File: src/rtl/fuel_sum_unit.sv
// Bit-serial fuel accumulator: fuel = max(floor(mass/3) - 2, 0), summed per batch.
// Define FUEL_SUM_RECURSIVE_EN to feed each nonzero fuel back as a new mass (Part 2 mode).
module fuel_sum_unit #(
  parameter int unsigned WIDTH     = 32,
  parameter int unsigned SUM_WIDTH = 48
) (
  input  logic                 clk,
  input  logic                 rst,
  input  logic [WIDTH-1:0]     Mass_In,
  input  logic                 Mass_Valid,
  input  logic                 Last,
  output logic                 Mass_Ready,
  output logic [SUM_WIDTH-1:0] Sum_Out,
  output logic                 Sum_Valid,
  output logic                 Busy
);

  localparam int unsigned CntW = $clog2(WIDTH + 1);

  typedef enum logic [2:0] {StIdle, StDiv, StSub, StAcc, StDone} state_e;

  state_e               state_q, state_d;
  logic [WIDTH-1:0]     dividend_q, quot_q, fuel_q;
  logic [1:0]           rem_q;
  logic [CntW-1:0]      cnt_q;
  logic                 last_q;
  logic [SUM_WIDTH-1:0] sum_q;

  logic                       accept;
  logic [2:0]                 trial;
  logic                       q_bit;
  logic [1:0]                 rem_next;
  logic                       div_last;
  logic                       again;
  logic [SUM_WIDTH+WIDTH-1:0] fuel_wide;
  logic [SUM_WIDTH-1:0]       fuel_ext;

  assign accept   = Mass_Valid && Mass_Ready;
  // Restoring divide-by-3 step: remainder shifted left with the next dividend bit.
  assign trial    = {rem_q, dividend_q[WIDTH-1]};
  assign q_bit    = (trial >= 3'd3);
  assign rem_next = q_bit ? 2'(trial - 3'd3) : trial[1:0];
  assign div_last = (cnt_q == CntW'(WIDTH - 1));
  // Zero-extend or truncate fuel to the accumulator width.
  assign fuel_wide = {{SUM_WIDTH{1'b0}}, fuel_q};
  assign fuel_ext  = fuel_wide[SUM_WIDTH-1:0];

`ifdef FUEL_SUM_RECURSIVE_EN
  assign again = (fuel_q != '0);
`else
  assign again = 1'b0;
`endif

  always_ff @(posedge clk or posedge rst) begin
    if (rst) begin
      state_q <= StIdle;
    end else begin
      state_q <= state_d;
    end
  end

  always_comb begin
    state_d = state_q;
    unique case (state_q)
      StIdle, StDone: if (accept) state_d = StDiv;
      StDiv:          if (div_last) state_d = StSub;
      StSub:          state_d = StAcc;
      StAcc: begin
        if (again)       state_d = StDiv;
        else if (last_q) state_d = StDone;
        else             state_d = StIdle;
      end
      default:        state_d = StIdle;
    endcase
  end

  always_comb begin
    Mass_Ready = (state_q == StIdle) || (state_q == StDone);
    Busy       = !Mass_Ready;
    Sum_Valid  = (state_q == StDone);
    Sum_Out    = sum_q;
  end

  always_ff @(posedge clk or posedge rst) begin
    if (rst) begin
      dividend_q <= '0;
      quot_q     <= '0;
      rem_q      <= '0;
      cnt_q      <= '0;
      last_q     <= 1'b0;
      fuel_q     <= '0;
      sum_q      <= '0;
    end else begin
      case (state_q)
        StIdle, StDone: begin
          if (accept) begin
            dividend_q <= Mass_In;
            last_q     <= Last;
            quot_q     <= '0;
            rem_q      <= '0;
            cnt_q      <= '0;
            if (state_q == StDone) sum_q <= '0;
          end
        end
        StDiv: begin
          dividend_q <= {dividend_q[WIDTH-2:0], 1'b0};
          quot_q     <= {quot_q[WIDTH-2:0], q_bit};
          rem_q      <= rem_next;
          cnt_q      <= cnt_q + CntW'(1);
        end
        StSub: begin
          fuel_q <= (quot_q >= WIDTH'(3)) ? quot_q - WIDTH'(2) : '0;
        end
        StAcc: begin
          sum_q <= sum_q + fuel_ext;
          if (again) begin
            dividend_q <= fuel_q;
            quot_q     <= '0;
            rem_q      <= '0;
            cnt_q      <= '0;
          end
        end
        default: ;
      endcase
    end
  end

endmodule
File: config.mk
export PLATFORM = asap7
export DESIGN_NAME = fuel_sum_unit
export DESIGN_NICKNAME = d
export VERILOG_FILES = /design/src/rtl/fuel_sum_unit.sv
export SDC_FILE = /design/constraint.sdc
export NUM_CORES = 1
export LEC_CHECK = 0
export BUFFER_PORTS_ARGS = -buffer_cell BUFx2_ASAP7_75t_R
export CAP_MARGIN = 20
export CELL_PAD_IN_SITES_DETAIL_PLACEMENT = 0
export CELL_PAD_IN_SITES_GLOBAL_PLACEMENT = 1
export CORE_ASPECT_RATIO = 0.9
export CORE_MARGIN = 1
export CORE_UTILIZATION = 49
export CORNER = TC
export DETAILED_ROUTE_END_ITERATION = 10
export GPL_TIMING_DRIVEN = 0
export PLACE_DENSITY = 0.81
export SETUP_SLACK_MARGIN = 50.0
export SYNTH_ARGS = -nofsm -noshare
export SYNTH_HDL_FRONTEND = slang
export SYNTH_SLANG_ARGS = --single-unit
File: constraint.sdc
# times in ps, capacitances in fF
create_clock -name clk -period 690 [get_ports clk]
set_clock_uncertainty 20 [all_clocks]
set_input_delay 103.5 -clock clk [delete_from_list [all_inputs] [get_ports clk]]
set_output_delay 103.5 -clock clk [all_outputs]
set_load 2 [all_outputs]
### After elaboration in Yosys (flattened, before gate mapping)

Index checks and enable logic that the tools add are counted.

* bits in registers: 156

* add/sub/neg operators: 4
* $lt $le $gt $ge: 2
* equality and inequality tests: 8
* muxes and demuxes: 17
* reductions and logical operators: 11

Operators with widths (number)
* one-hot mux 32 bit (2 select lines): 2
* 2-to-1 mux 32 bit: 3
* 2-to-1 mux 48 bit: 2
* one-hot mux 48 bit (2 select lines): 1
* adder 48 x 32 -> 48 bit: 1
* >= comparator 32 x 2 -> 1 bit, second input constant: 1
* subtractor 32 x 2 -> 32 bit, second input constant: 1
* one-hot mux 3 bit (4 select lines): 1
* one-hot mux 6 bit (2 select lines): 1
* 2-to-1 mux 3 bit: 3
* adder 6 x 1 -> 6 bit, second input constant: 1
* == test 3 x 2 -> 1 bit, second input constant: 2
* == test 6 x 5 -> 1 bit, second input constant: 1
* 2-to-1 mux 6 bit: 1
* != test 2 bit, second input constant: 3
* AND reduction 2 bit: 3
* 2-to-1 mux 2 bit: 2
* one-hot mux 2 bit (2 select lines): 1
* nonzero test 2 bit: 2
* == test 3 x 1 -> 1 bit, second input constant: 1
* == test 3 bit, second input constant: 1
* >= comparator 3 x 2 -> 1 bit, second input constant: 1
* zero test 3 bit: 1
* AND reduction 3 bit: 1
* 5 further kinds: 5

### Longest topological paths before layout

Gate-level depths: netlist of run 1.

* depth in word-level cells: 5
* mapped depth: 11
* depth with buffers taken out: 11

### Worst setup path before layout of run 1

Ideal clock, no wire load.

* path kind: register to register
* start point: register fuel_q[0]
* end point: register sum_q[30], in the netlist Sum_Out[30]
* data arrival time: 404.9 ps
* data required time: 647.2 ps
* slack: 242.2 ps
* stages on the path, launching flop included: 12
* path through: DFFASRHQNx1 NOR2x1 FAx1 MAJx2 OR4x1 AOI211x1 OA31x2 AO211x2 AO21x1 XNOR2x2 OA211x2 AOI21x1

* word-level cells in the longest chain between the ends: 2

RTL lines
* start, declared: line 23 `logic [WIDTH-1:0] dividend_q, quot_q, fuel_q;`
* start signal, assigned: line 112 `fuel_q <= (quot_q >= WIDTH'(3)) ? quot_q - WIDTH'(2) : '0;`
* adder 48 x 32 -> 48 bit: line 115 `sum_q <= sum_q + fuel_ext;`
* one-hot mux 48 bit (2 select lines): line 94 `case (state_q)`
* end signal, assigned: line 115
* end, declared: line 27 `logic [SUM_WIDTH-1:0] sum_q;`

No other way between the ends.
A chain may end at the register's enable or synchronous reset.

### Worst setup path after layout of run 1

Same ends and word-level chain as after synthesis.

==> results of run 1 <==
[cells by family (layout without fill, tap and decap cells)]
group,Yosys count,in the layout,share of synthesized area
AOI/OAI and AO/OA,353,353,0.272
xor gates and xnor gates,86,86,0.0873
adders and majority gates,23,23,0.0195
buffers and inverters,165,287,0.0653
DFF,156,156,0.374
other,1,156,0.000277
and+or+nand+nor,313,313,0.182
[layout make-up]
type,count,area [um^2]
plain buffers,89,7.00
clock buffers,20,3.95
clock inverters,12,1.65
fillers,1734,135
inverters,76,3.37
multi-input cells,775,88.7
flip-flops and latches,156,59.1
well taps,124,3.62
tie cells,156,6.82
repair buffers,90,7.54
[flip-flops by register name, summed over array words and instances (netlist names)]
register	flops
fuel_q	32
last_q	1
dividend_q	32
cnt_q	6
Sum_Out	48
state_q	3
quot_q	32
rem_q	2
[worst register-to-register path: stages (launching register included)]
cell and delay, ps:
DFFASRHQNx1 84, NOR2x1 25, FAx1 30, MAJx2 39
OR4x1 54, AOI211x1 30, OA31x2 39, AO211x2 33
AO21x1 30, XNOR2x2 42, OA211x2 34, AOI21x1 14
[cell usage after synthesis, types with 5 or more instances]
library cell,count,share of area
DFFASRHQNx1,156,0.37
NAND2x1,87,0.048
BUFx2,77,0.035
INVx1,76,0.021
OAI22x1,64,0.059
AO21x1,59,0.033
AOI21x1,58,0.043
XOR2x2,55,0.056
OA211x2,52,0.038
OAI21x1,46,0.034
AND2x2,44,0.024
AND3x1,36,0.020
NOR2x1,36,0.020
OA21x2,36,0.023
OR2x2,34,0.019
OR3x1,31,0.017
XNOR2x2,30,0.030
MAJx2,22,0.018
OR4x1,15,0.0097
AND4x1,12,0.0077
AOI211x1,9,0.010
AND5x1,6,0.0044
AO221x1,6,0.0055
AO211x2,5,0.0074
OA31x2,5,0.0069
[worst paths after layout]
kind | start | cells after the start | endpoint
worst max register to register | fuel_q[0] | 11 | Sum_Out[30]
worst min register to register | dividend_q[30] | 1 | dividend_q[30]
worst min-delay path | rst | 3 | fuel_q[0]
max in group asynchronous | rst | 6 | Sum_Out[46]
min in group clk | Last | 2 | last_q
worst max-delay path | fuel_q[0] | 11 | Sum_Out[30]
[layout by cell type, fill, tap and decap left out, types with 9 or more instances in the layout]
cell and count:
BUFx2 164, DFFASRHQNx1 156, TIEHIx1 156, NAND2x1 87, INVx1 75, OAI22x1 64, AO21x1 59, AOI21x1 58
XOR2x2 55, OA211x2 52, OAI21x1 46, AND2x2 44, OA21x2 36, NOR2x1 36, AND3x1 36, OR2x2 34
OR3x1 31, XNOR2x2 30, MAJx2 22, BUFx10 18, OR4x1 15, AND4x1 12, AOI211x1 9
[power breakdown]
group | switching [mW] | internal (mW)
clock network | 0.119 | 0.129
registers | 0.0788 | 0.321
logic | 0.289 | 0.268
total | 0.487 | 0.718
[timing repair]
action,CTS,global route
endpoints found under the hold margin,0,1
hold buffers,0,1
setup buffers,0,0
[layer usage]
metal	vias up	track usage	wire length (um)	share of wire
M1	4205	-	-	-
M5	0	0.0267	90	0.028
M2	6437	0.256	1370	0.43
M6	0	0	0	0
M7	-	0	0	0
M3	534	0.186	1520	0.48
M4	84	0.0194	223	0.070
[metrics by stage]
stage / instance area, um^2 / utilization / TNS [ps] / setup slack, ps
after floorplan: 165 / - / 0 / 143
after global placement: 175 / 0.553 / -488 / -11.3
after detailed placement: 176 / 0.556 / 0 / 202
after CTS: 182 / 0.574 / 0 / 199
after global routing: 182 / 0.574 / 0 / 183
final: 182 / 0.574 / 0 / 196
==> metrics.cfg, run 1 <==
[clocking]
clkLatencyLatePin_ps=89
cts_made_buffers=17
clockRootBuffer=BUFx4
clockBufferDepth=2
cts_num_sinks=156
clk_pin_slew_worst_paths_ps=19
cts_tree=built
cts-resized-gates=0
h-tree-depth=4

[place]
place_inst=1465
post-dp-hpwl_um=2460
gp_routability_congestion=0.569
portBuffers=86

[layout]
num_antenna_cells=0
nNetsFinal=1398
syn_to_final_growth_pct=14.9
drive_above_1_share=0.372
layout.cells.non_filler=1498

[route]
dr.pass1.iters=4
routed_wl_um=3210
drt-wirelength-per-cell_um=2.14
drtAntennaViolNets=0
viasPerCell=7.52
drt_iter0_drc=265
vias=11300
drc=0

[logic_synthesis]
post_synth_num_cell_types=47
ys_ff_latch=156
synth.yosys.warnings=1
synth.cell_area_um2=158
async_flop_share=1.00
syn_inst=1097
avgSynthCellArea_um2=0.144
ys_seq_area_frac=0.374
ys.flop_type=DFFASRHQNx1

[floorplan]
coreArea_um2=316
die_height_um=19.0
rows=62
die_w_um=20.9
die_area_um2=399
start_util=0.500
ios=87

[power_and_ir_drop]
peakVddDrop_uv=3050
p_leak_nw=155
powerDensity_nw_per_um2=6630
p_total_mw=1.20

[worst_setup_path]
crit_type=register to register
end_kind=register
critical_path.max_stage_delay_ps=84
cp_cell_sequence=NOR2x1, FAx1, MAJx2, OR4x1, AOI211x1, OA31x2, AO211x2, AO21x1, XNOR2x2, OA211x2, AOI21x1
crit_buf_inv=0
cp_max_fo=5
crit_required_ps=738
arrival_ps=542
r2r_slack_ps=196
worstSetupStartpointType=register
cpLargestDelayFamily=compound AO/OA/AOI/OAI gates
critPathSlowestCell=DFFASRHQNx1

[flow_run]
max-cap-violations=0

[sta]
finalHoldViolations=0
setup_viol=0
finalCritPeriodShare=0.716
fmax_ghz=2.02
max-slew-margin-rel=0.681
rsz0062_at_grt=false
hold_slack_ps=20.8
tightest_slew_ps=102
post-route-min-period_ps=494
slew_viol_final=0

[run_status]
status=finished, final reports clean

[min_path]
hp-class=input pin to asynchronous set/reset pin

[global_route]
grt_pass1_wl_um=5070
grt-ovfl-total=0
grt_pass1_vias=9892
grt_use_total=0.0991
grt_max_degree=48

No activity file was read; power rests on OpenSTA's default activity.
==> inputs of run 2 (changes only) <==
Settings changed: ABC_AREA set to 1, CORE_UTILIZATION 49 to 45, PLACE_DENSITY 0.81 to 0.79.
Clock period 690 ps to 430 ps, I/O delays scaled along.
==> run 2 against run 1 <==
Against the previous run:
- register-to-register slack worse by 140 ps
- power rose to 2.9 times the previous value
- hold slack worse by 14 ps
- sequential power up 99%
- combinational power rose to 4.1 times the previous value
- critical path type unchanged
==> metrics.cfg, run 2 <==
[clocking]
h-tree-depth=4  ; unchanged
clockRootBuffer=BUFx4
clockBufferDepth=2  ; unchanged
clk_pin_slew_worst_paths_ps=19  ; about the same
cts_tree=built
cts_num_sinks=156  ; unchanged
clkLatencyLatePin_ps=89  ; about the same
cts_made_buffers=17  ; unchanged

[power_and_ir_drop]
swShare=0.485  ; +0.0815
clock_power_share=0.115  ; -0.091
comb_power_share=0.655  ; +0.193
p_int_mw=1.78  ; +150%
switchingPower_mw=1.68  ; +250%
peakVddDrop_uv=4150  ; +36%
p_total_mw=3.47  ; +190%
seqPwrFrac=0.230  ; -0.102
powerDensity_nw_per_um2=16900  ; +150%
p_leak_nw=147  ; -5.2%

[sta]
post-route-min-period_ps=371  ; -123 ps
fmax_ghz=2.70  ; +33%
finalCritPeriodShare=0.862  ; +0.146
slew_viol_final=0  ; unchanged
setup_viol=0  ; unchanged
max-slew-margin-rel=0.528  ; -0.153
finalHoldViolations=0  ; unchanged
tightest_slew_ps=151  ; +49.0 ps
rsz0062_at_grt=false
setup-tns-final_ps=0  ; unchanged

[place]
gp_routability_congestion=0.559  ; -1.8%
place_inst=1753  ; +20%
post-dp-hpwl_um=3160  ; +28%
portBuffers=86  ; unchanged

[global_route]
grt-ovfl-total=0  ; unchanged
grt_pass1_wl_um=6050  ; +19%
grt_max_degree=65  ; +35%
grt_pass1_vias=11600  ; +17%
grt_use_total=0.0997  ; +0.000691

[min_path]
hold_depth=4
hp-start=Mass_In[1]
hp-class=input pin to register
min_to=dividend_q[1]

[layout]
final_cell_mix=NOR2x1 (206), INVx1 (186), BUFx2 (164)
fillerInstances=2144  ; +24%
final_common_cell=NOR2x1
nNetsFinal=1719  ; +23%
largest_register_ffs=48  ; unchanged
num_antenna_cells=0  ; unchanged
syn_to_final_growth_pct=15.5
drive_above_1_share=0.253  ; -0.119
utilization=0.528  ; -0.0462
layout.cells.non_filler=1832  ; +22%

[logic_synthesis]
post_synth_num_cell_types=42  ; -11%
ys_seq_area_frac=0.332  ; -0.0418
synth.yosys.warnings=1  ; unchanged
yosysMostFrequentCell=NOR2x1
async_flop_share=1.00  ; unchanged
syn_inst=1372  ; +25%
yosys-top-cells-count=NOR2x1 (207), INVx1 (187), DFFASRHQNx1 (156), NAND2x1 (135), OAI21x1 (116)
synth.cell_area_um2=178  ; +13%
ys_ff_latch=156  ; unchanged
synth_area_leaders=DFFASRHQNx1 (33%), NOR2x1 (10%), OAI21x1 (7.6%), NAND2x1 (6.6%), XOR2x2 (5.8%)
yosys.area.top_type_share=0.332  ; -0.0418
yosys.area.top_type=DFFASRHQNx1
ys.flop_type=DFFASRHQNx1
avgSynthCellArea_um2=0.130  ; -10%

[flow_run]
max-cap-violations=0  ; unchanged

[route]
drt_iter0_drc=177  ; -33%
vias=12700  ; +13%
dr.pass1.iters=3  ; -1
viasPerCell=6.92  ; -8.0%
drc=0  ; unchanged
routed_wl_um=3890  ; +21%
drt-wirelength-per-cell_um=2.12  ; -0.77%
drtAntennaViolNets=0  ; unchanged

[worst_setup_path]
arrival_ps=415  ; -127 ps
r2r-end=Sum_Out[30]
crit_required_ps=474  ; -263 ps
worstSetupStartpointType=register
r2r_cells=8  ; -3
cp_max_fo=5  ; unchanged
r2r_slack_ps=59  ; -137 ps
end_kind=register
crit_type=register to register
r2r-start=fuel_q[10]

[floorplan]
start_util=0.457  ; -0.0426
ios=87  ; unchanged
coreArea_um2=389  ; +23%
die_w_um=23.0  ; +9.7%
die_area_um2=479  ; +20%
rows=69  ; +11%
die_height_um=20.9  ; +9.6%

[run_status]
status=finished, final reports clean

run 2: cell count changes after synthesis, moves of 19 or more:
cell / previous run / this run
OAI21x1: 46 / 116
BUFx2: 77 / 41
NAND2x1: 87 / 135
MAJx2: 22 / 1
AO21x1: 59 / 82
OA21x2: 36 / 13
NOR2x1: 36 / 207
AOI21x1: 58 / 77
OA211x2: 52 / 1
OR2x2: 34 / 8
OAI22x1: 64 / 38
INVx1: 76 / 187
AO32x1: 3 / 44
OR3x1: 31 / 7
run 2: per-layer routing:
metal  wire length [um]  global-route usage  up-vias
M7                    0                   0        -
M5                   93              0.0207        0
M2                 1620               0.240     7147
M6                    0                   0        0
M3                 1970               0.206      513
M1                    -                   -     4921
M4                  204              0.0183       93
run 2: worst max-delay path by stage:
stage	from	endpoint	slack, ps	cells after the start
after global placement	rst	quot_q[10]	36	2
after CTS	state_q[1]	Mass_Ready	46	4
after floorplan	Sum_Out[1]	Sum_Out[33]	69	11
after global routing	Sum_Out[0]	Sum_Out[33]	48	11
after detailed placement	Sum_Out[1]	Sum_Out[33]	40	11
final	fuel_q[10]	Sum_Out[30]	59	8
run 2: stage by stage:
stage	instance area, um^2	setup WS (ps)	hold slack (ps)
global placement	195	36.4	42.9
finish	206	59.2	6.35
global route	206	48.1	1.67
floorplan	185	69.0	37.6
detailed placement	196	39.6	44.0
CTS	205	46.3	1.81
run 2: power groups by stage:
stage / Combinational, mW / Clock, mW / Sequential (mW)
floorplan: 1.96 / 0 / 0.784
global placement: 2.23 / 0 / 0.812
detailed placement: 2.24 / 0 / 0.813
CTS: 2.27 / 0.403 / 0.800
global route: 2.38 / 0.415 / 0.810
finish: 2.27 / 0.398 / 0.797
run 2: repair_timing:
item                                    CTS  global route
setup buffers                             4             5
pin swaps                                 0             1
endpoints found under the hold margin    64             0
hold buffers                             39             0
endpoints found under the setup margin   10            14
resized for setup                         0             4
gates cloned                              0             0
run 2: critical path, stage by stage (launching register included):
cell	delay (ps)
DFFASRHQNx1	88
XOR2x2	48
NAND2x1	26
NOR2x1	28
NAND2x1	25
OAI21x1	28
AO21x1	37
XOR2x1	28
OAI21x1	14
run 2: area by class of cell:
type | count | area [um^2] | area share
timing repair buffer | 136 | 10.8 | 0.0527
multi-input combinational | 963 | 105 | 0.512
tie | 156 | 6.82 | 0.0332
clock buffer | 20 | 3.95 | 0.0192
inverter | 195 | 8.75 | 0.0425
clock inverter | 11 | 1.84 | 0.00893
tap | 138 | 4.02 | 0.0196
buffer | 57 | 5.09 | 0.0247
sequential | 156 | 59.1 | 0.288
run 2: cell families after synthesis:
logic type	after synthesis	synth area share
and+or+nand+nor	481	0.256
AOI/OAI and AO/OA	384	0.245
buffers and inverters	252	0.0771
DFF	156	0.332
xor gates and xnor gates	96	0.0867
adders and majority gates	2	0.00188
other	1	0.000246
==> inputs of run 3 (changes only) <==
Settings changed: RECOVER_POWER set to 100.
==> run 3 against run 2 <==
Against the previous run:
- cell area is 0.79% lower
- critical endpoint is now quot_q[3]
- clock-buffer cell count stayed put
- flip-flop and latch count is the same
- register-to-register slack got worse by 11 ps
- power decreased by 0.98%
- first-iteration DRC count grew 5.6%
- combinational power is essentially flat
- sequential power is essentially flat
- cell count unchanged
- highest routed layer unchanged
- core utilization down 0.42 points
- largest cell class unchanged
==> metrics.cfg, run 3 (synthesized netlist as in run 2, its figures left out) <==
[clocking]
clkLatencyLatePin_ps=90  ; about the same
clk_pin_slew_worst_paths_ps=16  ; -2 ps
cts_made_buffers=17  ; unchanged
h-tree-depth=4  ; unchanged
cts_num_sinks=156  ; unchanged
clockRootBuffer=BUFx4
cts_tree=built
clockBufferDepth=2  ; unchanged

[worst_setup_path]
critPathSlowestCell=BUFx2
crit_type=input pin to asynchronous set/reset pin
cp_max_fo=64  ; +59
cpLargestDelayFamily=buffers and inverters
crit_required_ps=517  ; +43 ps
end_kind=asynchronous set/reset pin
worstSetupStartpointType=input pin
cp_cell_sequence=BUFx2, BUFx2, BUFx2, BUFx2, INVx1, BUFx24, BUFx2
arrival_ps=472  ; +56 ps
crit_buf_inv=7  ; +7
path_common_cell=BUFx2
critical_path.max_stage_delay_ps=123  ; +35 ps

[global_route]
grt-ovfl-total=0  ; unchanged
grt_pass1_vias=11600  ; unchanged
grt_max_degree=65  ; unchanged
grt_pass1_wl_um=6050  ; unchanged
grt_use_total=0.0997  ; unchanged

[route]
drt_iter0_drc=187  ; +5.6%
viasPerCell=6.93  ; +0.13%
drt-wirelength-per-cell_um=2.13  ; +0.18%
vias=12700  ; +0.13%
m2_length_um=1630  ; +0.12%
wl_m3_um=1980  ; +0.36%
wl_m4_um=201  ; -1.5%
dr.pass1.iters=3  ; unchanged
drc=0  ; unchanged
routed_wl_um=3900  ; +0.18%
drtAntennaViolNets=0  ; unchanged
top_layer_used=M5

[power_and_ir_drop]
p_total_mw=3.43  ; -0.98%
comb_power_share=0.653  ; -0.002
swShare=0.488  ; +0.00248
clock_power_share=0.116  ; about the same
powerDensity_nw_per_um2=16800  ; -0.20%
switchingPower_mw=1.67  ; -0.48%
seqPwrFrac=0.231  ; about the same
p_leak_nw=143  ; -2.3%
peakVddDrop_uv=4130  ; -0.37%
p_int_mw=1.76  ; -1.5%

[floorplan]
die_area_um2=479  ; unchanged
die_height_um=20.9  ; unchanged
coreArea_um2=389  ; unchanged
start_util=0.457  ; unchanged
die_w_um=23.0  ; unchanged
rows=69  ; unchanged
ios=87  ; unchanged

[sta]
finalCritPeriodShare=0.894  ; +0.0311
fmax_ghz=2.60  ; -3.5%
rsz0062_at_grt=false
fin_ws_ps=45.8  ; -13.4 ps
setup_viol=0  ; unchanged
tightest_slew_ps=308  ; +157 ps
post-route-min-period_ps=384  ; +13.4 ps
setup-tns-final_ps=0  ; unchanged
slew_viol_final=0  ; unchanged
max-slew-margin-rel=0.0368  ; -0.491
finalHoldViolations=0  ; unchanged

[flow_run]
max-cap-violations=0  ; unchanged

[layout]
drive_above_1_share=0.251  ; -0.00236
num_antenna_cells=0  ; unchanged
final_area_um2=204  ; -0.79%
final_cell_mix=NOR2x1 (207), INVx1 (187), BUFx2 (185)
largest_register_ffs=48  ; unchanged
syn_to_final_growth_pct=14.6
final_common_cell=NOR2x1
layout.cells.non_filler=1832  ; unchanged
nNetsFinal=1719  ; unchanged

[min_path]
hp-class=input pin to register

[place]
gp_routability_congestion=0.559  ; unchanged
place_inst=1753  ; unchanged
placed_cell_area_um2=196  ; unchanged
post-dp-hpwl_um=3160  ; unchanged
pre_cts_ws_ps=39.6  ; unchanged
portBuffers=86  ; unchanged

[run_status]
status=finished, final reports clean

## run 3: cell count changes in the layout (fill, tap and decap cells not counted)
| cell | before | now |
|---|---|---|
| NOR2x1 | 206 | 207 |
| BUFx24 | 2 | 1 |
| NAND2x2 | 13 | 11 |
| NAND2x1 | 135 | 137 |
| BUFx3 | 13 | 6 |
| INVx5 | 4 | 3 |
| AND2x4 | 6 | 5 |
| BUFx2 | 164 | 185 |
| AND2x2 | 40 | 41 |
| BUFx6f | 11 | 1 |
| BUFx4f | 3 | 0 |
| NOR2x2 | 18 | 17 |
| INVx1 | 186 | 187 |
## run 3: final timing paths
| path | start | depth (start not counted) | slack, ps | endpoint |
|---|---|---|---|---|
| worst max register to register | fuel_q[21] | 11 | 49 | Sum_Out[44] |
| min in group asynchronous | rst | 5 | 64 | Sum_Out[22] |
| max in group clk | fuel_q[21] | 11 | 49 | Sum_Out[44] |
| worst min register to register | cnt_q[0] | 1 | 43 | cnt_q[0] |
| worst min-delay path | Mass_In[0] | 4 | 8 | dividend_q[0] |
| worst max-delay path | rst | 7 | 46 | quot_q[3] |
## run 3: worst min-delay path, stage by stage
cell	delay, ps
BUFx2	15
BUFx2	18
AND3x1	15
AO21x1	17
## run 3: per-layer routing
metal	GRT usage	vias up
M1	-	4922
M2	0.240	7195
M3	0.206	480
M4	0.0183	93
M5	0.0207	0
M6	0	0
M7	0	-
## run 3: area by class of cell
cell class                 count  area, um^2
fill                        2159         185
multi-input combinational    963         105
sequential                   156        59.1
timing repair buffer         136        10.4
inverter                     195        8.69
tie                          156        6.82
buffer                        57        4.16
tap                          138        4.02
clock buffer                  20        3.95
clock inverter                11        1.84
## run 3: repair_timing
action                     4_1_cts  5_1_grt
hold buffers                    39        0
setup buffers                    4        5
setup endpoints to repair       10       14
gates resized for setup          0        4
hold endpoints to repair        64        0
pin swaps                        0        1
## run 3: power by group through the flow
stage | combinational (mW) | sequential [mW] | clock (mW)
after floorplan | 1.96 | 0.784 | 0
after global placement | 2.23 | 0.812 | 0
after detailed placement | 2.24 | 0.813 | 0
after CTS | 2.27 | 0.800 | 0.403
after global routing | 2.35 | 0.807 | 0.415
final | 2.24 | 0.794 | 0.398
## run 3: per-stage QoR
stage,hold WS [ps],utilization
detailed placement,44.0,0.504
floorplan,37.6,-
finish,7.55,0.524
global placement,42.9,0.501
global route,1.67,0.524
CTS,1.81,0.527
